--- config.mk ---
export PLATFORM = ihp-sg13g2
export DESIGN_NAME = hazard_ctrl_flat
export DESIGN_NICKNAME = d
export VERILOG_FILES = /design/src/rtl/hazard_ctrl_if.sv /design/src/rtl/hazard_ctrl.sv /design/src/flat_wrapper.sv
export SDC_FILE = /design/constraint.sdc
export NUM_CORES = 1
export LEC_CHECK = 0
export ABC_AREA = 1
export BUFFER_PORTS_ARGS = -buffer_cell sg13g2_buf_2
export CORE_ASPECT_RATIO = 1.5
export CORE_MARGIN = 20
export CORE_UTILIZATION = 46
export CTS_BUF_LIST = sg13g2_buf_4 sg13g2_buf_8 sg13g2_buf_16
export CTS_CLUSTER_DIAMETER = 30
export CTS_CLUSTER_SIZE = 5
export DETAILED_ROUTE_END_ITERATION = 6
export GPL_ROUTABILITY_DRIVEN = 1
export GPL_TIMING_DRIVEN = 0
export PLACE_DENSITY = 0.8
export REMOVE_ABC_BUFFERS = 1
export SYNTH_ARGS = -nofsm -noshare
export SYNTH_HDL_FRONTEND = slang
export SYNTH_SLANG_ARGS = --single-unit
--- constraint.sdc ---
create_clock -name clk -period 1.6 [get_ports clk]
set_clock_uncertainty 0.05 [all_clocks]
set_input_delay 0.24 -clock clk [delete_from_list [all_inputs] [get_ports clk]]
set_output_delay 0.24 -clock clk [all_outputs]
set_load 0.01 [all_outputs]
--- src/rtl/hazard_ctrl_if.sv ---
// ---------------------------------------------------------------------------
// hazard_ctrl_if
// Bundle between the 5-stage pipeline datapath and the hazard sequencer.
//
// Pipeline -> sequencer (driven by the master side):
//   id_rs1, id_rs2    [4:0] source register fields of the IF/ID instruction
//   id_uses_rs2             ID instruction reads rs2
//   ex_mem_read             ID/EX holds a load
//   ex_rd             [4:0] ID/EX destination register
//   mem_req                 EX/MEM accesses data memory
//   mem_ready               data memory completes this cycle
//   mem_branch_taken        taken branch/jump resolved in EX/MEM
//   wb_sys                  MEM/WB holds ecall/ebreak
//   resume                  leave HALT
// Sequencer -> pipeline (driven by the slave side):
//   pc_load, stall, freeze, flush_if_id, flush_id_ex, flush_ex_mem
// ---------------------------------------------------------------------------
interface hazard_ctrl_if;
    logic [4:0] id_rs1;
    logic [4:0] id_rs2;
    logic       id_uses_rs2;
    logic       ex_mem_read;
    logic [4:0] ex_rd;
    logic       mem_req;
    logic       mem_ready;
    logic       mem_branch_taken;
    logic       wb_sys;
    logic       resume;

    logic       pc_load;
    logic       stall;
    logic       freeze;
    logic       flush_if_id;
    logic       flush_id_ex;
    logic       flush_ex_mem;

    modport master (
        output id_rs1, id_rs2, id_uses_rs2, ex_mem_read, ex_rd,
               mem_req, mem_ready, mem_branch_taken, wb_sys, resume,
        input  pc_load, stall, freeze, flush_if_id, flush_id_ex, flush_ex_mem
    );

    modport slave (
        input  id_rs1, id_rs2, id_uses_rs2, ex_mem_read, ex_rd,
               mem_req, mem_ready, mem_branch_taken, wb_sys, resume,
        output pc_load, stall, freeze, flush_if_id, flush_id_ex, flush_ex_mem
    );
endinterface

--- src/rtl/hazard_ctrl.sv ---
// ---------------------------------------------------------------------------
// hazard_ctrl
// Central sequencer for the 5-stage RISC-V pipeline: load-use stalls,
// memory-wait freezes, branch flushes, boot hold, halt on ecall/ebreak
// and a sticky memory-timeout error state.
//
// Parameters:
//   BOOT_CYCLES  cycles the pipe is held and flushed after reset (1..15)
//   MEM_TIMEOUT  consecutive WAIT cycles tolerated before ERR (1..65535)
//
// Ports:
//   clk, rst         clock, synchronous active-high reset
//   pipe             hazard_ctrl_if.slave (hazard inputs, pipeline controls)
//   halted           core sits in HALT
//   mem_err          sticky memory-timeout flag
//   state [2:0]      FSM state: BOOT=0 RUN=1 WAIT=2 HALT=3 ERR=4
//   stall_cnt, flush_cnt, wait_cnt [31:0]  performance counters
//
// Optional feature macro HAZARD_PERF_CNT_EN: when defined, the three
// counters are built (saturating, cleared by rst); otherwise they read 0.
// ---------------------------------------------------------------------------
module hazard_ctrl #(
    parameter int unsigned BOOT_CYCLES = 4,
    parameter int unsigned MEM_TIMEOUT = 255
) (
    input  logic         clk,
    input  logic         rst,
    hazard_ctrl_if.slave pipe,
    output logic         halted,
    output logic         mem_err,
    output logic [2:0]   state,
    output logic [31:0]  stall_cnt,
    output logic [31:0]  flush_cnt,
    output logic [31:0]  wait_cnt
);

    typedef enum logic [2:0] {
        ST_BOOT = 3'd0,
        ST_RUN  = 3'd1,
        ST_WAIT = 3'd2,
        ST_HALT = 3'd3,
        ST_ERR  = 3'd4
    } state_t;

    localparam logic [3:0]  BOOT_LAST    = 4'(BOOT_CYCLES - 1);
    localparam logic [15:0] TIMEOUT_LAST = 16'(MEM_TIMEOUT);

    state_t      cur_state;
    logic [3:0]  boot_cnt;
    logic [15:0] timeout_cnt;
    logic        mem_err_q;
    logic        mem_wait;
    logic        load_use;

    assign mem_wait = pipe.mem_req & ~pipe.mem_ready;

    // x0 is hard-wired to zero, so a load targeting it never creates a hazard.
    assign load_use = pipe.ex_mem_read & (pipe.ex_rd != 5'd0) &
                      ((pipe.ex_rd == pipe.id_rs1) |
                       (pipe.id_uses_rs2 & (pipe.ex_rd == pipe.id_rs2)));

    assign state   = cur_state;
    assign halted  = (cur_state == ST_HALT);
    assign mem_err = mem_err_q;

    // Pipeline controls. Freeze always wins over stall, so a hazard or
    // branch arriving while memory is busy is simply held until later.
    always_comb begin
        pipe.pc_load      = 1'b0;
        pipe.stall        = 1'b0;
        pipe.freeze       = 1'b0;
        pipe.flush_if_id  = 1'b0;
        pipe.flush_id_ex  = 1'b0;
        pipe.flush_ex_mem = 1'b0;
        unique case (cur_state)
            ST_BOOT: begin
                pipe.freeze       = 1'b1;
                pipe.flush_if_id  = 1'b1;
                pipe.flush_id_ex  = 1'b1;
                pipe.flush_ex_mem = 1'b1;
            end
            ST_RUN: begin
                if (mem_wait) begin
                    pipe.freeze = 1'b1;
                end else if (pipe.mem_branch_taken) begin
                    pipe.pc_load      = 1'b1;
                    pipe.flush_if_id  = 1'b1;
                    pipe.flush_id_ex  = 1'b1;
                    pipe.flush_ex_mem = 1'b1;
                end else if (load_use) begin
                    pipe.stall = 1'b1;
                end else begin
                    pipe.pc_load = 1'b1;
                end
            end
            ST_WAIT: begin
                if (pipe.mem_ready) begin
                    pipe.pc_load = 1'b1;
                end else begin
                    pipe.freeze = 1'b1;
                end
            end
            ST_HALT: begin
                // Resume restarts fetch from a clean pipe.
                if (pipe.resume) begin
                    pipe.pc_load      = 1'b1;
                    pipe.flush_if_id  = 1'b1;
                    pipe.flush_id_ex  = 1'b1;
                    pipe.flush_ex_mem = 1'b1;
                end else begin
                    pipe.freeze = 1'b1;
                end
            end
            default: begin
                pipe.freeze = 1'b1;
            end
        endcase
    end

    // Sequencer state. A memory wait beats wb_sys; the system instruction
    // stays frozen in MEM/WB and is seen again once RUN resumes.
    always_ff @(posedge clk) begin
        if (rst) begin
            cur_state   <= ST_BOOT;
            boot_cnt    <= 4'd0;
            timeout_cnt <= 16'd0;
            mem_err_q   <= 1'b0;
        end else begin
            unique case (cur_state)
                ST_BOOT: begin
                    if (boot_cnt == BOOT_LAST) begin
                        cur_state <= ST_RUN;
                    end else begin
                        boot_cnt <= boot_cnt + 4'd1;
                    end
                end
                ST_RUN: begin
                    if (mem_wait) begin
                        cur_state   <= ST_WAIT;
                        timeout_cnt <= 16'd1;
                    end else if (pipe.wb_sys) begin
                        cur_state <= ST_HALT;
                    end
                end
                ST_WAIT: begin
                    if (pipe.mem_ready) begin
                        cur_state   <= ST_RUN;
                        timeout_cnt <= 16'd0;
                    end else if (timeout_cnt == TIMEOUT_LAST) begin
                        cur_state <= ST_ERR;
                        mem_err_q <= 1'b1;
                    end else begin
                        timeout_cnt <= timeout_cnt + 16'd1;
                    end
                end
                ST_HALT: begin
                    if (pipe.resume) begin
                        cur_state <= ST_RUN;
                    end
                end
                ST_ERR: begin
                    cur_state <= ST_ERR;
                end
                default: begin
                    cur_state <= ST_BOOT;
                end
            endcase
        end
    end

`ifdef HAZARD_PERF_CNT_EN
    logic branch_flush;

    // Only redirects from a resolved branch count as flushes; boot and
    // resume flushes are housekeeping.
    assign branch_flush = (cur_state == ST_RUN) & ~mem_wait & pipe.mem_branch_taken;

    always_ff @(posedge clk) begin
        if (rst) begin
            stall_cnt <= 32'd0;
            flush_cnt <= 32'd0;
            wait_cnt  <= 32'd0;
        end else begin
            if (pipe.stall && (stall_cnt != 32'hFFFF_FFFF)) begin
                stall_cnt <= stall_cnt + 32'd1;
            end
            if (branch_flush && (flush_cnt != 32'hFFFF_FFFF)) begin
                flush_cnt <= flush_cnt + 32'd1;
            end
            if ((cur_state == ST_WAIT) && (wait_cnt != 32'hFFFF_FFFF)) begin
                wait_cnt <= wait_cnt + 32'd1;
            end
        end
    end
`else
    assign stall_cnt = 32'd0;
    assign flush_cnt = 32'd0;
    assign wait_cnt  = 32'd0;
`endif

endmodule

--- src/flat_wrapper.sv ---
// flat-port wrapper written by rule: the top's interface ports become plain ports
module hazard_ctrl_flat 
#(
    parameter int unsigned BOOT_CYCLES = 4,
    parameter int unsigned MEM_TIMEOUT = 255
)
  (clk, rst, halted, mem_err, state, stall_cnt, flush_cnt, wait_cnt, pipe_id_rs1, pipe_id_rs2, pipe_id_uses_rs2, pipe_ex_mem_read, pipe_ex_rd, pipe_mem_req, pipe_mem_ready, pipe_mem_branch_taken, pipe_wb_sys, pipe_resume, pipe_pc_load, pipe_stall, pipe_freeze, pipe_flush_if_id, pipe_flush_id_ex, pipe_flush_ex_mem);
  hazard_ctrl_if pipe_i ();
  input  logic clk;
  input  logic rst;
  output logic halted;
  output logic mem_err;
  output logic [2:0] state;
  output logic [31:0] stall_cnt;
  output logic [31:0] flush_cnt;
  output logic [31:0] wait_cnt;
  input wire logic [$bits(pipe_i.id_rs1)-1:0] pipe_id_rs1;
  input wire logic [$bits(pipe_i.id_rs2)-1:0] pipe_id_rs2;
  input wire logic [$bits(pipe_i.id_uses_rs2)-1:0] pipe_id_uses_rs2;
  input wire logic [$bits(pipe_i.ex_mem_read)-1:0] pipe_ex_mem_read;
  input wire logic [$bits(pipe_i.ex_rd)-1:0] pipe_ex_rd;
  input wire logic [$bits(pipe_i.mem_req)-1:0] pipe_mem_req;
  input wire logic [$bits(pipe_i.mem_ready)-1:0] pipe_mem_ready;
  input wire logic [$bits(pipe_i.mem_branch_taken)-1:0] pipe_mem_branch_taken;
  input wire logic [$bits(pipe_i.wb_sys)-1:0] pipe_wb_sys;
  input wire logic [$bits(pipe_i.resume)-1:0] pipe_resume;
  output wire logic [$bits(pipe_i.pc_load)-1:0] pipe_pc_load;
  output wire logic [$bits(pipe_i.stall)-1:0] pipe_stall;
  output wire logic [$bits(pipe_i.freeze)-1:0] pipe_freeze;
  output wire logic [$bits(pipe_i.flush_if_id)-1:0] pipe_flush_if_id;
  output wire logic [$bits(pipe_i.flush_id_ex)-1:0] pipe_flush_id_ex;
  output wire logic [$bits(pipe_i.flush_ex_mem)-1:0] pipe_flush_ex_mem;
  assign pipe_i.id_rs1 = pipe_id_rs1;
  assign pipe_i.id_rs2 = pipe_id_rs2;
  assign pipe_i.id_uses_rs2 = pipe_id_uses_rs2;
  assign pipe_i.ex_mem_read = pipe_ex_mem_read;
  assign pipe_i.ex_rd = pipe_ex_rd;
  assign pipe_i.mem_req = pipe_mem_req;
  assign pipe_i.mem_ready = pipe_mem_ready;
  assign pipe_i.mem_branch_taken = pipe_mem_branch_taken;
  assign pipe_i.wb_sys = pipe_wb_sys;
  assign pipe_i.resume = pipe_resume;
  assign pipe_pc_load = pipe_i.pc_load;
  assign pipe_stall = pipe_i.stall;
  assign pipe_freeze = pipe_i.freeze;
  assign pipe_flush_if_id = pipe_i.flush_if_id;
  assign pipe_flush_id_ex = pipe_i.flush_id_ex;
  assign pipe_flush_ex_mem = pipe_i.flush_ex_mem;
  hazard_ctrl #(.BOOT_CYCLES(BOOT_CYCLES), .MEM_TIMEOUT(MEM_TIMEOUT)) u_core (.clk(clk), .rst(rst), .pipe(pipe_i), .halted(halted), .mem_err(mem_err), .state(state), .stall_cnt(stall_cnt), .flush_cnt(flush_cnt), .wait_cnt(wait_cnt));
endmodule
--- ihp-sg13g2_excerpts/config.mk ---
# From ihp-sg13g2/config.mk (excerpt)
# The design's config.mk overrides what is set with ?=.
export DONT_USE_CELLS += \
sg13g2_lgcp_1 \
sg13g2_sighold \
sg13g2_slgcp_1 \
sg13g2_dfrbp_2
export CORE_MARGIN ?= 17.5
export PLACE_DENSITY ?= 0.65
export MIN_ROUTING_LAYER    ?= Metal2
export MAX_ROUTING_LAYER    ?= Metal5
--- ihp-sg13g2_excerpts/tech.lef ---
# From ihp-sg13g2/lef/sg13g2_tech.lef (excerpt)
LAYER Metal2
  TYPE ROUTING ;
  DIRECTION VERTICAL ;
  PITCH 0.48 ;
  WIDTH 0.20 ;
END Metal2
LAYER Metal3
  TYPE ROUTING ;
  DIRECTION HORIZONTAL ;
  PITCH 0.42 ;
  WIDTH 0.20 ;
END Metal3
LAYER Metal4
  TYPE ROUTING ;
  DIRECTION VERTICAL ;
  PITCH 0.48 ;
  WIDTH 0.20 ;
END Metal4
LAYER Metal5
  TYPE ROUTING ;
  DIRECTION HORIZONTAL ;
  PITCH 0.42 ;
  WIDTH 0.20 ;
END Metal5
# From ihp-sg13g2/lef/sg13g2_stdcell.lef (excerpt)
SITE CoreSite
  CLASS CORE ;
  SIZE 0.48 BY 3.78 ;
END CoreSite
--- ihp-sg13g2_excerpts/setRC.tcl ---
# From ihp-sg13g2/setRC.tcl (excerpt)
# Resistance in kohm and capacitance in pF, per um of wire. Final timing uses extracted values instead.
set_layer_rc -layer Metal2 -resistance 2.53519E-03 -capacitance 1.69121E-04
set_layer_rc -layer Metal3 -resistance 1.54329E-03 -capacitance 1.82832E-04
set_layer_rc -layer Metal4 -resistance 6.31424E-04 -capacitance 1.66454E-04
set_layer_rc -layer Metal5 -resistance 6.84051E-04 -capacitance 8.57431E-05
set_wire_rc -signal -resistance 2.07259E-03 -capacitance 1.73072E-04
set_wire_rc -clock -resistance 2.48603E-03 -capacitance 1.44812E-04
--- ihp-sg13g2_excerpts/cells.lib ---
/* Parts of the Liberty data used for synthesis and timing (excerpt, values as in the source).
   Cells: for some kinds of gate, the type with the most total area after synthesis (run 1). Some
   cells of the worst setup path after layout (run 1) are included. Delay tables are given for some
   arcs of that path. Where several tables fit an arc's edges, the slowest sets its delay; tables
   that set no delay on this path are left out. Everything else is left out. */
/* ihp-sg13g2/lib/sg13g2_stdcell_typ_1p20V_25C.lib */
library (sg13g2_stdcell_typ_1p20V_25C) {
  delay_model : table_lookup;
  capacitive_load_unit (1,pf);
  leakage_power_unit : "1pW";
  time_unit : "1ns";
  voltage_unit : "1V";
  nom_temperature : 25;
  nom_voltage : 1.2;
  operating_conditions (sg13g2_stdcell_typ_1p20V_25C) {
    process : 1;
    temperature : 25;
    voltage : 1.2;
  }
  lu_table_template (TIMING_DELAY_7x7ds1) {
    variable_1 : input_net_transition;
    variable_2 : total_output_net_capacitance;
  }
  cell (sg13g2_a21oi_1) {
    area : 9.072;
    pin (Y) {
      direction : "output";
      function : "!((A1*A2)+B1)";
      max_capacitance : 0.3;
      timing () {
        related_pin : "B1";
        timing_sense : negative_unate;
        timing_type : combinational;
        when : "(A1 * !A2)";
        cell_rise (TIMING_DELAY_7x7ds1) {
          index_1 ("0.0186, 0.0966, 0.174, 0.3294, 0.6408, 1.263, 2.5074");
          index_2 ("0.001, 0.0234, 0.039, 0.0648, 0.108, 0.18, 0.3");
          values ( \
            "0.0442518, 0.177882, 0.26846, 0.41776, 0.667508, 1.08338, 1.7764", \
            "0.0714742, 0.213119, 0.303945, 0.453705, 0.703854, 1.11994, 1.81422", \
            "0.0880628, 0.246723, 0.338496, 0.488213, 0.738568, 1.15557, 1.84807", \
            "0.110441, 0.306734, 0.407092, 0.56081, 0.811394, 1.22783, 1.92065", \
            "0.141166, 0.397947, 0.520893, 0.695059, 0.958079, 1.3774, 2.0701", \
            "0.181362, 0.523613, 0.681658, 0.900786, 1.2082, 1.66193, 2.36418", \
            "0.233712, 0.687653, 0.901985, 1.1898, 1.58521, 2.13159, 2.91669" \
          );
        }
      }
    }
    pin (A1) {
      direction : "input";
      capacitance : 0.00301392;
    }
    pin (A2) {
      direction : "input";
      capacitance : 0.00304949;
    }
    pin (B1) {
      direction : "input";
      capacitance : 0.00287829;
    }
  }
  cell (sg13g2_buf_1) {
    area : 7.2576;
    cell_leakage_power : 110.317;
    pin (X) {
      direction : "output";
      function : "A";
      max_capacitance : 0.3;
    }
    pin (A) {
      direction : "input";
      capacitance : 0.00226339;
    }
  }
  cell (sg13g2_dfrbpq_1) {
    area : 48.9888;
    cell_leakage_power : 510.516;
    pin (Q) {
      direction : "output";
      function : "IQ";
      max_capacitance : 0.3;
    }
    pin (CLK) {
      direction : "input";
      capacitance : 0.00276968;
    }
    pin (D) {
      direction : "input";
      capacitance : 0.00141962;
    }
    pin (RESET_B) {
      direction : "input";
      capacitance : 0.00508666;
    }
    ff (IQ,IQN) {
      clear : "RESET_B'";
      clocked_on : "CLK";
      next_state : "D";
    }
  }
  cell (sg13g2_inv_1) {
    area : 5.4432;
    cell_leakage_power : 63.0032;
    pin (Y) {
      direction : "output";
      function : "!(A)";
      max_capacitance : 0.3;
    }
    pin (A) {
      direction : "input";
      capacitance : 0.00286745;
    }
  }
  cell (sg13g2_nand3_1) {
    area : 9.072;
    pin (Y) {
      direction : "output";
      function : "!(A*B*C)";
      max_capacitance : 0.3;
      timing () {
        related_pin : "A";
        timing_sense : negative_unate;
        timing_type : combinational;
        cell_fall (TIMING_DELAY_7x7ds1) {
          index_1 ("0.0186, 0.0966, 0.174, 0.3294, 0.6408, 1.263, 2.5074");
          index_2 ("0.001, 0.0234, 0.039, 0.0648, 0.108, 0.18, 0.3");
          values ( \
            "0.0439296, 0.180243, 0.273306, 0.426913, 0.684112, 1.11264, 1.82685", \
            "0.0694206, 0.217081, 0.310674, 0.464647, 0.722055, 1.15111, 1.86538", \
            "0.0856332, 0.252329, 0.347774, 0.502035, 0.759518, 1.18809, 1.90242", \
            "0.108146, 0.311207, 0.416124, 0.575859, 0.834069, 1.2623, 1.97746", \
            "0.140848, 0.401689, 0.527262, 0.708536, 0.98259, 1.41476, 2.12781", \
            "0.187646, 0.531913, 0.692326, 0.915855, 1.23504, 1.70455, 2.43509", \
            "0.254861, 0.712685, 0.926169, 1.21319, 1.61689, 2.17871, 2.99382" \
          );
        }
      }
    }
    pin (A) {
      direction : "input";
      capacitance : 0.00287977;
    }
    pin (B) {
      direction : "input";
      capacitance : 0.00300949;
    }
    pin (C) {
      direction : "input";
      capacitance : 0.00297917;
    }
  }
  cell (sg13g2_nor2_1) {
    area : 7.2576;
    cell_leakage_power : 82.9235;
    pin (Y) {
      direction : "output";
      function : "!(A+B)";
      max_capacitance : 0.3;
    }
    pin (A) {
      direction : "input";
      capacitance : 0.00304068;
    }
    pin (B) {
      direction : "input";
      capacitance : 0.00291906;
    }
  }
  cell (sg13g2_xor2_1) {
    area : 14.5152;
    pin (X) {
      direction : "output";
      function : "(A^B)";
      max_capacitance : 0.3;
      timing () {
        related_pin : "A";
        timing_sense : positive_unate;
        timing_type : combinational;
        when : "!B";
        cell_fall (TIMING_DELAY_7x7ds1) {
          index_1 ("0.0186, 0.0966, 0.174, 0.3294, 0.6408, 1.263, 2.5074");
          index_2 ("0.001, 0.0234, 0.039, 0.0648, 0.108, 0.18, 0.3");
          values ( \
            "0.0876569, 0.14919, 0.184604, 0.242274, 0.338195, 0.498148, 0.764441", \
            "0.116582, 0.179129, 0.214719, 0.272396, 0.368409, 0.528318, 0.794548", \
            "0.136023, 0.200303, 0.236138, 0.293985, 0.390034, 0.549977, 0.81617", \
            "0.163493, 0.231387, 0.267732, 0.325972, 0.422253, 0.582286, 0.848592", \
            "0.200369, 0.275194, 0.312101, 0.370525, 0.467085, 0.627113, 0.893646", \
            "0.24492, 0.331652, 0.371307, 0.431074, 0.527331, 0.686868, 0.953072", \
            "0.297372, 0.403567, 0.447461, 0.510673, 0.610219, 0.771022, 1.03849" \
          );
        }
      }
    }
    pin (A) {
      direction : "input";
      capacitance : 0.00574527;
    }
    pin (B) {
      direction : "input";
      capacitance : 0.00513561;
    }
  }
}
-- Yosys cells after proc, flatten, opt, wreduce, memory -nomap -nowiden
Index checks and enable logic that the tools add are counted.
- add/sub/neg operators: 2
- multiply operators: 0
- div/mod/pow operators: 0
- magnitude comparators: 0
- eq/ne operators: 14
- shift-type cells: 0
- muxes and demuxes: 28
- bitwise operators: 7
- reductions and logical operators: 7
- operator list (kind ; number):
    16-bit 2-to-1 mux ; 3
    16-bit one-hot mux with 2 select lines ; 1
    3-bit 2-to-1 mux ; 6
    16-bit by 1-bit adder with 16-bit output, second input constant ; 1
    16-bit by 8-bit equality test with 1-bit output, second input constant ; 1
    3-bit one-hot mux with 5 select lines ; 1
    1-bit 2-to-1 mux ; 14
    5-bit equality test ; 2
    1-bit one-hot mux with 3 select lines ; 3
    3-bit by 2-bit equality test with 1-bit output, second input constant ; 2
    2-bit by 1-bit inequality test with 1-bit output, second input constant ; 3
    3-bit by 2-bit inequality test with 1-bit output, second input constant ; 2
    3-bit AND reduction ; 2
    5-bit nonzero test ; 1
    4-bit by 1-bit adder with 4-bit output, second input constant ; 1
    1-bit bitwise AND ; 4
    4-bit by 2-bit equality test with 1-bit output, second input constant ; 1
    4-bit AND reduction ; 1
    3-bit by 1-bit equality test with 1-bit output, second input constant ; 1
    3-bit equality test, second input constant ; 1
    3-bit zero test ; 1
    3-bit inequality test, second input constant ; 1
    1-bit NOT ; 2
    2-bit AND reduction ; 1
    other kinds (2) ; 2
- register bits: 24
- latch bits: 0
- RAM bits: 0
- ROM bits: 0
- input port bits: 24
- output and inout port bits: 107
- word-level logic and storage cells: 62
- memories: 0

-- Logic depth before layout (Yosys ltp)
Gate-level depths: netlist (run 1).
- depth in word-level cells: 8
- gate-level depth with buffers: 12
- mapped depth without buffers: 12

-- Least setup slack after synthesis (run 1)
No wires, ideal clock.
- kind: reg2reg
- from: register u_core.cur_state[2], in the netlist u_core.state[2]
- to: register u_core.timeout_cnt[14]
- setup time: 0.118 ns
- arrival: 1.017 ns
- required time: 1.432 ns
- setup slack: 0.414 ns
- stages on the path, launching flop included: 12
- buffers on the path: 0
- period minus slack after synthesis: 1.186 ns
- path through: dfrbpq_1 -> inv_1 -> nand3_1 -> nor3_1 -> nor2_1 -> inv_1 -> nand2_2 -> nor3_2 -> nand2_2 -> nor2_2 -> nor2_1 -> nor2_2
- cells in the longest elaborated chain, start to end: 3
- elaborated cells on any way between the ends: 7
- classes of those cells: 4 x eq/ne; 1 x mux; 2 x reduce/logical
- ends and longest elaborated chain (item ; line ; RTL):
    start: declaration ; hazard_ctrl.sv:48 ; state_t cur_state;
    start signal: assignment ; hazard_ctrl.sv:124 ; cur_state <= ST_BOOT;
    start signal: assignment ; hazard_ctrl.sv:132 ; cur_state <= ST_RUN;
    start signal: assignment ; hazard_ctrl.sv:139 ; cur_state <= ST_WAIT;
    3-bit by 2-bit equality test with 1-bit output / 3-bit by 1-bit equality test with 1-bit output (equally long branches) ; hazard_ctrl.sv:129 ; unique case (cur_state)
    3-bit inequality test (no source line) (tied with other cells) ; - ;
    3-bit AND reduction (no source line) ; - ;
    end signal: assignment ; hazard_ctrl.sv:153 ; timeout_cnt <= timeout_cnt + 16'd1;
    end: declaration ; hazard_ctrl.sv:50 ; logic [15:0] timeout_cnt;
Several ways; a longest one is shown, not always the timed one.
A chain may end at the register's enable or synchronous reset.

-- Final worst setup path (run 1)
- from: input port pipe_ex_rd[4]
- to: output port pipe_pc_load
- cells in the longest elaborated chain, start to end: 8
- elaborated cells on any way between the ends: 11
- classes of those cells: 2 x eq/ne; 4 x mux; 4 x bitwise; 1 x reduce/logical
- ends and longest elaborated chain (item ; line ; RTL):
    start: declaration ; flat_wrapper.sv:21 ; input wire logic [$bits(pipe_i.ex_rd)-1:0] pipe_ex_rd;
    5-bit equality test ; hazard_ctrl.sv:60 ; (pipe.id_uses_rs2 & (pipe.ex_rd == pipe.id_rs2)));
    1-bit bitwise AND ; hazard_ctrl.sv:60 ;
    1-bit bitwise OR ; hazard_ctrl.sv:59 ; ((pipe.ex_rd == pipe.id_rs1) |
    1-bit bitwise AND * ; hazard_ctrl.sv:58 ; assign load_use = pipe.ex_mem_read & (pipe.ex_rd != 5'd0) &
    1-bit 2-to-1 mux * ; hazard_ctrl.sv:90 ; end else if (load_use) begin
    1-bit 2-to-1 mux * ; hazard_ctrl.sv:85 ; end else if (pipe.mem_branch_taken) begin
    1-bit 2-to-1 mux * ; hazard_ctrl.sv:83 ; if (mem_wait) begin
    1-bit one-hot mux with 3 select lines * ; hazard_ctrl.sv:75 ; unique case (cur_state)
    end: declaration ; flat_wrapper.sv:27 ; output wire logic [$bits(pipe_i.pc_load)-1:0] pipe_pc_load;
Every way passes the cells marked *; elsewhere a longest branch is shown, timed or not.

-- Use of the excerpt's cells after synthesis (run 1)
- cells by type (cell ; number ; area of all instances (µm²)):
    dfrbpq_1 ; 24 ; 1175.7
    buf_1 ; 98 ; 711.2
    nor2_1 ; 29 ; 210.5
    inv_1 ; 34 ; 185.1
    a21oi_1 ; 14 ; 127.0
    nand3_1 ; 8 ; 72.6
    xor2_1 ; 3 ; 43.5
    types not in the excerpt (19) ; 88 ; 841.8
    total ; 298 ; 3367.5

-- Worst setup path after layout (run 1), arc by arc
Loads are pin plus wire capacitance. Wire resistance can move a delay away from a plain table lookup.
- kind: in2out
- input arrival: 0.2400 ns
- arc by arc (cell ; timing arc ; edges ; wire delay to the input (ns) ; input slew (ns) ; fanout ; load (pF) ; cell delay (ns) ; output arrival (ns)):
    buf_2 ; A to X ; fall to fall ; 0.0000 ; 0.0001 ; 3 ; 0.0192 ; 0.0766 ; 0.3167
    xor2_1 ; A to X ; fall to fall ; 0.0001 ; 0.0406 ; 1 ; 0.0037 ; 0.1034 ; 0.4202
    a21oi_1 ; B1 to Y ; fall to rise ; 0.0000 ; 0.0448 ; 1 ; 0.0043 ; 0.0732 ; 0.4935
    nand4_1 ; A to Y ; rise to fall ; 0.0000 ; 0.0646 ; 1 ; 0.0069 ; 0.1206 ; 0.6141
    o21ai_1 ; A2 to Y ; fall to rise ; 0.0001 ; 0.1131 ; 1 ; 0.0091 ; 0.1525 ; 0.7667
    nand3_1 ; A to Y ; rise to fall ; 0.0002 ; 0.1302 ; 2 ; 0.0072 ; 0.1194 ; 0.8862
    nand2_1 ; A to Y ; fall to rise ; 0.0000 ; 0.0959 ; 1 ; 0.0041 ; 0.0553 ; 0.9416
    nand3_1 ; A to Y ; rise to fall ; 0.0000 ; 0.0500 ; 1 ; 0.0034 ; 0.0691 ; 1.0107
    buf_2 ; A to X ; fall to fall ; 0.0000 ; 0.0567 ; 1 ; 0.0152 ; 0.0979 ; 1.1086
- arrival: 1.1089 ns
- required time: 1.3100 ns
- setup slack: 0.2011 ns

==> results of run 1 <==
-- power by group through the flow --
stage | logic (mW) | registers [mW] | clock network, mW
3_3_place_gp | 0.444 | 0.931 | 0
5_1_grt | 0.528 | 0.929 | 0.266
4_1_cts | 0.459 | 0.924 | 0.250
2_1_floorplan | 0.289 | 0.931 | 0
6_report | 0.472 | 0.924 | 0.238
3_5_place_dp | 0.457 | 0.936 | 0
-- cell usage in the layout, fill, tap and decap left out, types with 6 or more instances in the layout --
cell	netlist	final
sg13g2_dfrbpq_1	24	24
sg13g2_inv_1	34	34
sg13g2_tiehi	1	24
sg13g2_o21ai_1	6	6
sg13g2_nor3_1	20	20
sg13g2_nor2_1	29	29
sg13g2_nand2_1	22	22
sg13g2_buf_2	1	34
sg13g2_tielo	1	96
sg13g2_a21oi_1	14	14
sg13g2_nand3_1	8	8
-- sequential cells by signal (all words and copies together) (netlist names) --
| register | cells |
|---|---|
| u_core.mem_err | 1 |
| u_core.timeout_cnt | 16 |
| u_core.state | 3 |
| u_core.boot_cnt | 4 |
-- final timing paths --
path                                                          from  slack (ns)                                   to
worst min register to register     u_core.boot_cnt[1]$_SDFFE_PP0P_        0.25      u_core.boot_cnt[1]$_SDFFE_PP0P_
worst min-delay path                                           rst        0.18         u_core.state[2]$_SDFFE_PP0P_
worst max register to register  u_core.timeout_cnt[0]$_SDFFE_PP0P_        0.22  u_core.timeout_cnt[15]$_SDFFE_PP0P_
worst max-delay path                                 pipe_ex_rd[4]        0.20                         pipe_pc_load
-- routing by layer --
| layer | track usage [%] | part of all wire [%] | vias up |
|---|---|---|---|
| Metal1 | - | - | 852 |
| Metal2 | 15.3 | 52 | 626 |
| Metal3 | 9.83 | 46 | 19 |
| Metal4 | 0 | 1.4 | 0 |
| Metal5 | 0 | 0 | - |
-- final cells by class --
cell class	count	area, um2	area share [%]
timing repair buffer	36	323	8.28
tie	120	871	22.3
multi-input combinational	137	1260	32.2
clock buffer	5	72.6	1.86
sequential	24	1180	30.2
inverter	36	200	5.12
-- cells by family after synthesis --
logic type                Yosys count  share of synthesized area [%]
AOI/OAI and AO/OA                  21                           5.71
xor gates and xnor gates            8                           3.45
buffers and inverters             135                           27.3
DFF                                24                           34.9
other                               2                          0.431
and+or+nand+nor                   108                           28.2
-- metrics by stage --
stage	setup slack, ns	hold slack, ns	cells	cell area, um2
6_report	0.201	0.180	358	3900
3_5_place_dp	0.202	0.241	353	3830
3_3_place_gp	0.246	0.228	351	3810
4_1_cts	0.198	0.173	358	3900
2_1_floorplan	0.414	0.214	317	3500
5_1_grt	0.0539	0.179	358	3900
==> reports/metrics.yaml, run 1 <==
synth:
  netlist-cell-type-count: 26
  syn-instance-count: 298
  number_of_storage_elements_in_the_synthesis_netlist: 24
  syn_area_um2: 3370
  synth_area_leaders: "sg13g2_dfrbpq_1, sg13g2_buf_1, sg13g2_nor2_1"
  synthMostInstantiatedCell: "sg13g2_buf_1"
  yosys_most_used_dff: "sg13g2_dfrbpq_1"
  seq_area_frac_synth_pct: 34.9
  synth_top_area_cell: "sg13g2_dfrbpq_1"
  yosysWarnings: 1
  synth_common_cells: "sg13g2_buf_1, sg13g2_inv_1, sg13g2_nor2_1"
  yosys.area.top_type_share_pct: 34.9
  mean_area_per_synthesized_cell_um2: 11.3
clock_network:
  postCtsSetupRepairBufs: 0
  cts_buffers: 5
  cts_root_buf: "sg13g2_buf_4"
  ctsHtreeMaxLevel: 2
  clk_path_buf_depth: 2
  worst_skew_pair.late_latency_ns: 0.19
  postCtsResizedCells: 0
  clkSinkCount: 24
  tritoncts: "done"
  holdBufCountCts: 0
  cts.clk_slew.worst_paths_ns: 0.04
pwr:
  p_sw_uw: 466
  vdd.ir_drop.worst_mv: 3.15
  static-leakage-power_nw: 207
  clockPowerShare_pct: 14.6
  p_seq_share_pct: 56.5
  design_power_total_mw: 1.63
  share_comb_of_total_power_pct: 28.9
  power.share.switching_pct: 28.5
  power.internal_mw: 1.17
  power.density_nw_per_um2: 419
floorplan:
  rows: 27
  floorplan.initialDensity_pct: 47.4
  tap-cell-count: 0
  fp.coreArea_um2: 7100
  die-width_um: 110
  fp.dieH_um: 145
  dieArea_um2: 15900
  io-pin-count: 131
detailed_routing:
  detailroute.wirelength.metal3_um: 3320
  num_vias: 1497
  avgViaCountPerCell: 4.18
  avgRoutedWirePerCell_um: 20.0
  firstDrtPassIters: 4
  detail-route-antenna-nets: 0
  detail_route.wirelength.metal2_um: 3760
  postRouteWirelength_um: 7170
  drt_iter0_markers: 56
  metal4RoutedLength_um: 99
  post-route-drc-count: 0
job:
  timing.max_cap.violations: 0
worst_setup_path:
  crit_path_slowest_cell: "sg13g2_o21ai_1"
  critical-path-max-stage-delay_ns: 0.15
  reg2regPathDepth: 10
  timing.critical_path.to_type: "output pin"
  worst-path-stages: 9
  critical_path.top_delay_family: "simple AND/OR/NAND/NOR gates"
  timing.critical_path.buf_inv: 2
  crit_chain: "buf_2 > xor2_1 > a21oi_1 > nand4_1 > o21ai_1 > nand3_1 > nand2_1 > nand3_1 > buf_2"
  timing.critical_path.from_type: "input pin"
  crit_type: "input pin to output pin"
  timing.critical_path.required_ns: 1.31
  crit_fanout: 3
  wp_data_arrival_ns: 1.11
timing:
  maxSlewHeadroom_pct: 90.8
  setup_violations: 0
  hold_viol_final: 0
  timing.final.crit_period_ns: 1.40
  clock.fmax_mhz: 715
  worst-slew-pin-transition_ns: 0.231
  finalMaxSlewViolations: 0
  timing.final.crit_share_pct: 87.4
  tns_ns: 0
  fanout_violations: 0
  grt_setup_unrepaired: "no"
grt:
  globalRouteOverflowTotal: 0
  maximum_number_of_pins_on_one_net_before_global_route_repair: 9
  antenna_found_initial: 0
  via_count_of_the_first_global_routing_pass: 1501
  grt_pass1_wl_um: 10400
  track_usage_pct: 6.12
place:
  place.gp.congestion: 0.622
  buffer_ports.inserted: 34
  hpwl_reported_at_the_end_of_detailed_placement_um: 6540
final_layout:
  area_grow_syn2layout_pct: 15.8
  fillCellCount: 431
  final_net_count: 384
  ratio_of_cells_with_drive_above_1_in_the_final_layout_pct: 15.1
  n_antenna_cell: 0
  fin_util_pct: 54.9
min_path:
  min_path_type: "input pin to flop"
  min_delay_path_depth: 2
status:
  status: "finished clean"
Power figures use the tool's default switching activity.
==> run 2: changes to the inputs <==
--- a/config.mk
+++ b/config.mk
@@ -7,16 +7,18 @@
 export LEC_CHECK = 0
 export ABC_AREA = 1
 export BUFFER_PORTS_ARGS = -buffer_cell sg13g2_buf_2
+export CELL_PAD_IN_SITES_DETAIL_PLACEMENT = 0
+export CELL_PAD_IN_SITES_GLOBAL_PLACEMENT = 1
 export CORE_ASPECT_RATIO = 1.5
 export CORE_MARGIN = 20
-export CORE_UTILIZATION = 46
+export CORE_UTILIZATION = 31
 export CTS_BUF_LIST = sg13g2_buf_4 sg13g2_buf_8 sg13g2_buf_16
 export CTS_CLUSTER_DIAMETER = 30
 export CTS_CLUSTER_SIZE = 5
 export DETAILED_ROUTE_END_ITERATION = 6
 export GPL_ROUTABILITY_DRIVEN = 1
 export GPL_TIMING_DRIVEN = 0
-export PLACE_DENSITY = 0.8
+export PLACE_DENSITY = 0.79
 export REMOVE_ABC_BUFFERS = 1
 export SYNTH_ARGS = -nofsm -noshare
 export SYNTH_HDL_FRONTEND = slang
==> run 2 against run 1 <==
  * Hold slack got worse by 0.0069 ns
  * Non-clock buffer count rose by 2
  * Worst setup slack got worse by 0.028 ns
  * Clock power rose by 2%
  * Maximum frequency fell by 2.0%
  * Critical endpoint is now u_core.timeout_cnt[8]$_SDFFE_PP0P_
  * Highest routed layer unchanged
==> reports/metrics.yaml, run 2 (synthesized netlist as in run 1, its figures left out) <==
final_layout:
  largest-register: "u_core.timeout_cnt"
  largest_register_ffs: 16  # unchanged
  storage_cell_area_um2: 1180  # unchanged
  fillCellCount: 724  # +68%
  ratio_of_cells_with_drive_above_1_in_the_final_layout_pct: 15.0  # -0.084 points
  final_net_count: 386  # +0.52%
  layout_commonest_cell: "sg13g2_tielo"
  final_cell_mix: "sg13g2_tielo, sg13g2_inv_1, sg13g2_buf_2"
  multi_input_area_um2: 1260  # unchanged
  final_cell_count_no_fill: 360  # +0.56%
  area_grow_syn2layout_pct: 16.2
  n_antenna_cell: 0  # unchanged
detailed_routing:
  detail_route.wirelength.metal2_um: 3520  # -6.4%
  postRouteWirelength_um: 7260  # +1.1%
  num_vias: 1491  # -0.40%
  post-route-drc-count: 0  # unchanged
  avgRoutedWirePerCell_um: 20.2  # +0.58%
  drt_iter0_markers: 42  # -25%
  detail-route-antenna-nets: 0  # unchanged
  metal4RoutedLength_um: 57  # -42%
  firstDrtPassIters: 4  # unchanged
  avgViaCountPerCell: 4.14  # -0.95%
  detailroute.wirelength.metal3_um: 3680  # +11%
grt:
  antenna_found_initial: 0  # unchanged
  via_count_of_the_first_global_routing_pass: 1533  # +2.1%
  track_usage_pct: 4.55  # -1.6 points
  maximum_number_of_pins_on_one_net_before_global_route_repair: 9  # unchanged
  grt_pass1_wl_um: 10400  # -0.21%
  globalRouteOverflowTotal: 0  # unchanged
floorplan:
  die-width_um: 125  # +14%
  rows: 33  # +22%
  fp.dieH_um: 168  # +16%
  dieArea_um2: 21000  # +32%
  tap-cell-count: 0  # unchanged
  fp.coreArea_um2: 10500  # +48%
  floorplan.initialDensity_pct: 32.0  # -15 points
  io-pin-count: 131  # unchanged
worst_setup_path:
  reg2regPathDepth: 10  # unchanged
  crit_type: "flop to flop"
  critical-path-max-stage-delay_ns: 0.22  # +0.07 ns
  crit_path_slowest_cell: "sg13g2_dfrbpq_1"
  timing.critical_path.to_type: "flop"
  timing.critical_path.required_ns: 1.62  # +0.31 ns
  wp_data_arrival_ns: 1.45  # +0.34 ns
  crit_chain: "inv_1 > nand3_1 > nor3_1 > nor2_1 > inv_1 > a21oi_1 > inv_1 > buf_1 > buf_1 > nor3_1"
  timing.critical_path.from_type: "flop"
  cpMostUsedCell: "sg13g2_inv_1"
  crit_fanout: 8  # +5
clock_network:
  cts_buffers: 5  # unchanged
  cts.clk_slew.worst_paths_ns: 0.04  # about the same
  clk_path_buf_depth: 2  # unchanged
  postCtsSetupRepairBufs: 0  # unchanged
  holdBufCountCts: 0  # unchanged
  clkSinkCount: 24  # unchanged
  ctsHtreeMaxLevel: 2  # unchanged
  worst_skew_pair.late_latency_ns: 0.19  # about the same
  cts_root_buf: "sg13g2_buf_4"
  tritoncts: "done"
  postCtsResizedCells: 0  # unchanged
pwr:
  clockPowerShare_pct: 14.8  # +0.2 points
  power.share.switching_pct: 28.6  # +0.13 points
  power.density_nw_per_um2: 418  # -0.19%
  vdd.ir_drop.worst_mv: 3.57  # +13%
  p_seq_share_pct: 56.4  # about the same
  static-leakage-power_nw: 414  # +100%
  power.internal_mw: 1.17  # about the same
  p_sw_uw: 469  # +0.65%
  share_comb_of_total_power_pct: 28.8  # about the same
place:
  hpwl_reported_at_the_end_of_detailed_placement_um: 6570  # +0.47%
  place.gp.congestion: 0.608  # -2.3%
  buffer_ports.inserted: 34  # unchanged
  place.detailed.instances: 353  # unchanged
timing:
  setup_violations: 0  # unchanged
  grt_setup_unrepaired: "no"
  tns_ns: 0  # unchanged
  maxSlewHeadroom_pct: 90.7  # about the same
  hold_viol_final: 0  # unchanged
  worst-slew-pin-transition_ns: 0.232  # +0.00141 ns
  fanout_violations: 0  # unchanged
  timing.final.crit_share_pct: 89.2  # +1.8 points
  clock.fmax_mhz: 701  # -2.0%
  finalMaxSlewViolations: 0  # unchanged
  timing.final.crit_period_ns: 1.43  # +0.0281 ns
job:
  timing.max_cap.violations: 0  # unchanged
min_path:
  min_delay_path_depth: 2  # unchanged
  min_path_type: "input pin to flop"
status:
  status: "finished clean"
## run 2: power by group through the flow
stage          Clock (mW)  Sequential, mW  Combinational (mW)
3_5_place_dp            0           0.936               0.457
2_1_floorplan           0           0.931               0.289
3_3_place_gp            0           0.934               0.448
4_1_cts             0.255           0.924               0.458
6_report            0.242           0.924               0.472
5_1_grt             0.276           0.928               0.525
## run 2: path summary, 6_finish.rpt
check,start,endpoint,slack (ns)
max,u_core.state[2]$_SDFFE_PP0P_,u_core.timeout_cnt[8]$_SDFFE_PP0P_,0.17
min,rst,u_core.state[0]$_SDFFE_PP0P_,0.17
max reg2reg,u_core.state[2]$_SDFFE_PP0P_,u_core.timeout_cnt[8]$_SDFFE_PP0P_,0.17
min reg2reg,u_core.boot_cnt[1]$_SDFFE_PP0P_,u_core.boot_cnt[1]$_SDFFE_PP0P_,0.24
## run 2: final cells by class
type                            instances  area share, %
Clock buffer                            5           1.85
Inverter                               36           5.10
Multi-Input combinational cell        137           32.1
Sequential cell                        24           30.0
Tie cell                              120           22.3
Timing Repair Buffer                   38           8.62
## run 2: per-stage QoR
| step | setup WS [ns] | util [%] | hold slack [ns] | instance area [um2] | power [mW] |
|---|---|---|---|---|---|
| after floorplan | 0.414 | - | 0.214 | 3500 | 1.22 |
| after global placement | 0.193 | 36.2 | 0.227 | 3810 | 1.38 |
| after detailed placement | 0.134 | 36.3 | 0.227 | 3830 | 1.39 |
| after CTS | 0.114 | 37.0 | 0.168 | 3900 | 1.64 |
| after global routing | 0.0123 | 37.1 | 0.165 | 3910 | 1.73 |
| final | 0.173 | 37.1 | 0.173 | 3910 | 1.64 |
## run 2: routing by layer
metal / track usage (%) / vias up / part of all wire, %
Metal1: - / 856 / -
Metal2: 10.5 / 621 / 48
Metal3: 7.97 / 14 / 51
Metal4: 0 / 0 / 0.79
Metal5: 0 / - / 0
## run 2: critical path, delay by kind of cell (launching register included)
kind | cells | cell delay, ns
flops | 1 | 0.22
compound gates | 1 | 0.12
buf+inv | 5 | 0.51
simple gates | 4 | 0.43
==> run 3: changes to the inputs <==
==> constraint.sdc (replaced) <==
create_clock -name clk -period 1.55 [get_ports clk]
set_clock_uncertainty 0.05 [all_clocks]
set_input_delay 0.2325 -clock clk [delete_from_list [all_inputs] [get_ports clk]]
set_output_delay 0.2325 -clock clk [all_outputs]
set_load 0.01 [all_outputs]
==> run 3 against run 2 <==
  * Final cell count grew 0.28%
  * Global-route usage is the same
  * Core utilization is 0.086 points higher
  * Total power grew 3.3%
  * First-iteration DRC count grew 14%
  * Sequential power up 3.2%
  * Count of clock-buffer cells in the layout stayed put
  * Die area is the same
  * Cell area grew 0.23%
  * Worst setup slack got worse by 0.0043 ns
  * Hold slack got worse by 0.0079 ns
  * Maximum frequency increased by 3.3%
==> reports/metrics.yaml, run 3 (synthesized netlist as in run 1, its figures left out) <==
detailed_routing:
  num_vias: 1492  # +0.067%
  postRouteWirelength_um: 7270  # +0.21%
  detail-route-antenna-nets: 0  # unchanged
  metal4RoutedLength_um: 59  # +3.5%
  detailroute.wirelength.metal3_um: 3680  # about the same
  avgViaCountPerCell: 4.13  # -0.21%
  avgRoutedWirePerCell_um: 20.1  # about the same
  firstDrtPassIters: 4  # unchanged
  drt_iter0_markers: 48  # +14%
  post-route-drc-count: 0  # unchanged
  detail_route.wirelength.metal2_um: 3530  # +0.43%
grt:
  globalRouteOverflowTotal: 0  # unchanged
  maximum_number_of_pins_on_one_net_before_global_route_repair: 9  # unchanged
  antenna_found_initial: 0  # unchanged
  via_count_of_the_first_global_routing_pass: 1533  # unchanged
  grt_pass1_wl_um: 10400  # unchanged
  grt_busiest_layer: "Metal2"
  grt_use_metal3_pct: 7.97  # unchanged
  track_usage_pct: 4.55  # unchanged
  groute.layer.metal4.usage_pct: 0  # unchanged
  metal2_track_demand_over_resource_in_global_routing_pct: 10.5  # unchanged
floorplan:
  tap-cell-count: 0  # unchanged
  rows: 33  # unchanged
  die-width_um: 125  # unchanged
  fp.coreArea_um2: 10500  # unchanged
  dieArea_um2: 21000  # unchanged
  fp.dieH_um: 168  # unchanged
  floorplan.initialDensity_pct: 32.0  # unchanged
  io-pin-count: 131  # unchanged
clock_network:
  clkSinkCount: 24  # unchanged
  cts_root_buf: "sg13g2_buf_4"
  ctsHtreeMaxLevel: 2  # unchanged
  clk_path_buf_depth: 2  # unchanged
  cts_buffers: 5  # unchanged
  tritoncts: "done"
  holdBufCountCts: 0  # unchanged
  cts.clk_slew.worst_paths_ns: 0.04  # about the same
  worst_skew_pair.late_latency_ns: 0.19  # about the same
final_layout:
  area_grow_syn2layout_pct: 16.5
  final_net_count: 387  # +0.26%
  layout_commonest_cell: "sg13g2_tielo"
  ratio_of_cells_with_drive_above_1_in_the_final_layout_pct: 15.2  # +0.24 points
  largest_register_ffs: 16  # unchanged
  n_antenna_cell: 0  # unchanged
  largest-register: "u_core.timeout_cnt"
  final_cell_mix: "sg13g2_tielo, sg13g2_buf_2, sg13g2_inv_1"
timing:
  finalWorstSetupSlack_ns: 0.169  # -0.00428 ns
  fanout_violations: 0  # unchanged
  tns_ns: 0  # unchanged
  grt_setup_unrepaired: "no"
  timing.final.crit_share_pct: 89.1  # about the same
  maxSlewHeadroom_pct: 90.7  # unchanged
  hold_viol_final: 0  # unchanged
  clock.fmax_mhz: 724  # +3.3%
  finalMaxSlewViolations: 0  # unchanged
  setup_violations: 0  # unchanged
  timing.final.crit_period_ns: 1.38  # -0.0457 ns
  worst-slew-pin-transition_ns: 0.232  # unchanged
place:
  hpwl_reported_at_the_end_of_detailed_placement_um: 6570  # unchanged
  buffer_ports.inserted: 34  # unchanged
  place.gp.congestion: 0.608  # unchanged
  post-place-ws_ns: 0.0840  # -0.0500 ns
worst_setup_path:
  reg2regPathDepth: 10  # unchanged
  timing.critical_path.to_type: "flop"
  timing.critical_path.from_type: "flop"
  cpMostUsedCell: "sg13g2_inv_1"
  crit_fanout: 8  # unchanged
  crit_type: "flop to flop"
  critical_path.top_delay_family: "buffers and inverters"
  timing.reg2reg.setup_slack_ns: 0.17  # about the same
  r2r-end: "u_core.timeout_cnt[8]$_SDFFE_PP0P_"
  timing.critical_path.buf_inv: 5  # unchanged
  crit_chain: "inv_1 > nand3_1 > nor3_1 > nor2_1 > inv_1 > a21oi_1 > inv_1 > buf_1 > buf_2 > nor3_1"
  r2r-start: "u_core.state[2]$_SDFFE_PP0P_"
  critical-path-max-stage-delay_ns: 0.23  # about the same
  wp_data_arrival_ns: 1.38  # -0.07 ns
  crit_path_slowest_cell: "sg13g2_dfrbpq_1"
  timing.critical_path.required_ns: 1.55  # -0.07 ns
pwr:
  power.density_nw_per_um2: 431  # +3.1%
  vdd.ir_drop.worst_mv: 3.69  # +3.4%
  static-leakage-power_nw: 414  # about the same
min_path:
  worst_hold_path.endpoint: "u_core.state[0]$_SDFFE_PP0P_"
  launch_instance_of_the_worst_min_delay_path: "rst"
  min_path_type: "input pin to flop"
  min_delay_path_depth: 2  # unchanged
status:
  status: "finished clean"
job:
  timing.max_cap.violations: 0  # unchanged
==> run 3: cell types whose count changed in the layout (fill, tap and decap cells not counted) <==
cell	previous run	this run
sg13g2_buf_2	34	35
==> run 3: worst max-delay path by stage <==
stage | from | endpoint | slack (ns) | cells past startpoint
after CTS | u_core.timeout_cnt[0]$_SDFFE_PP0P_ | u_core.timeout_cnt[8]$_SDFFE_PP0P_ | 0.06 | 10
after global routing | u_core.state[2]$_SDFFE_PP0P_ | u_core.timeout_cnt[13]$_SDFFE_PP0P_ | 0.02 | 11
final | u_core.state[2]$_SDFFE_PP0P_ | u_core.timeout_cnt[8]$_SDFFE_PP0P_ | 0.17 | 10
after detailed placement | u_core.timeout_cnt[0]$_SDFFE_PP0P_ | u_core.timeout_cnt[8]$_SDFFE_PP0P_ | 0.08 | 10
after floorplan | u_core.state[2]$_SDFFE_PP0P_ | u_core.timeout_cnt[14]$_SDFFE_PP0P_ | 0.36 | 11
after global placement | u_core.timeout_cnt[0]$_SDFFE_PP0P_ | u_core.timeout_cnt[8]$_SDFFE_PP0P_ | 0.14 | 10
==> run 3: repair_timing <==
action                     in CTS  in global routing
resized for setup               0                  1
setup endpoints to repair       0                 12
setup buffers                   0                  3
==> run 3: stage by stage <==
step | instance area (um2) | util, % | total power [mW] | hold WS (ns) | cells
finish | 3920 | 37.2 | 1.69 | 0.165 | 361
global route | 3920 | 37.2 | 1.79 | 0.157 | 361
CTS | 3900 | 37.0 | 1.69 | 0.160 | 358
floorplan | 3500 | - | 1.26 | 0.214 | 317
detailed placement | 3830 | 36.3 | 1.44 | 0.227 | 353
global placement | 3810 | 36.2 | 1.43 | 0.227 | 351
==> run 3: final cells by class <==
cell class              count  area [um2]
flip-flops and latches     24        1180
multi-input cells         137        1260
inverters                  36         200
clock buffers               5        72.6
fillers                   723        6620
tie cells                 120         871
repair buffers             39         347
==> run 3: report_power, final <==
group	internal, mW	switching [mW]	total, mW
clock	0.119	0.130	0.250
combinational	0.169	0.319	0.488
sequential	0.919	0.0346	0.954
total	1.21	0.484	1.69
==> run 3: per-layer routing <==
| layer | vias up | share of wire, % |
|---|---|---|
| Metal4 | 0 | 0.81 |
| Metal2 | 621 | 49 |
| Metal5 | - | 0 |
| Metal3 | 14 | 51 |
| Metal1 | 857 | - |
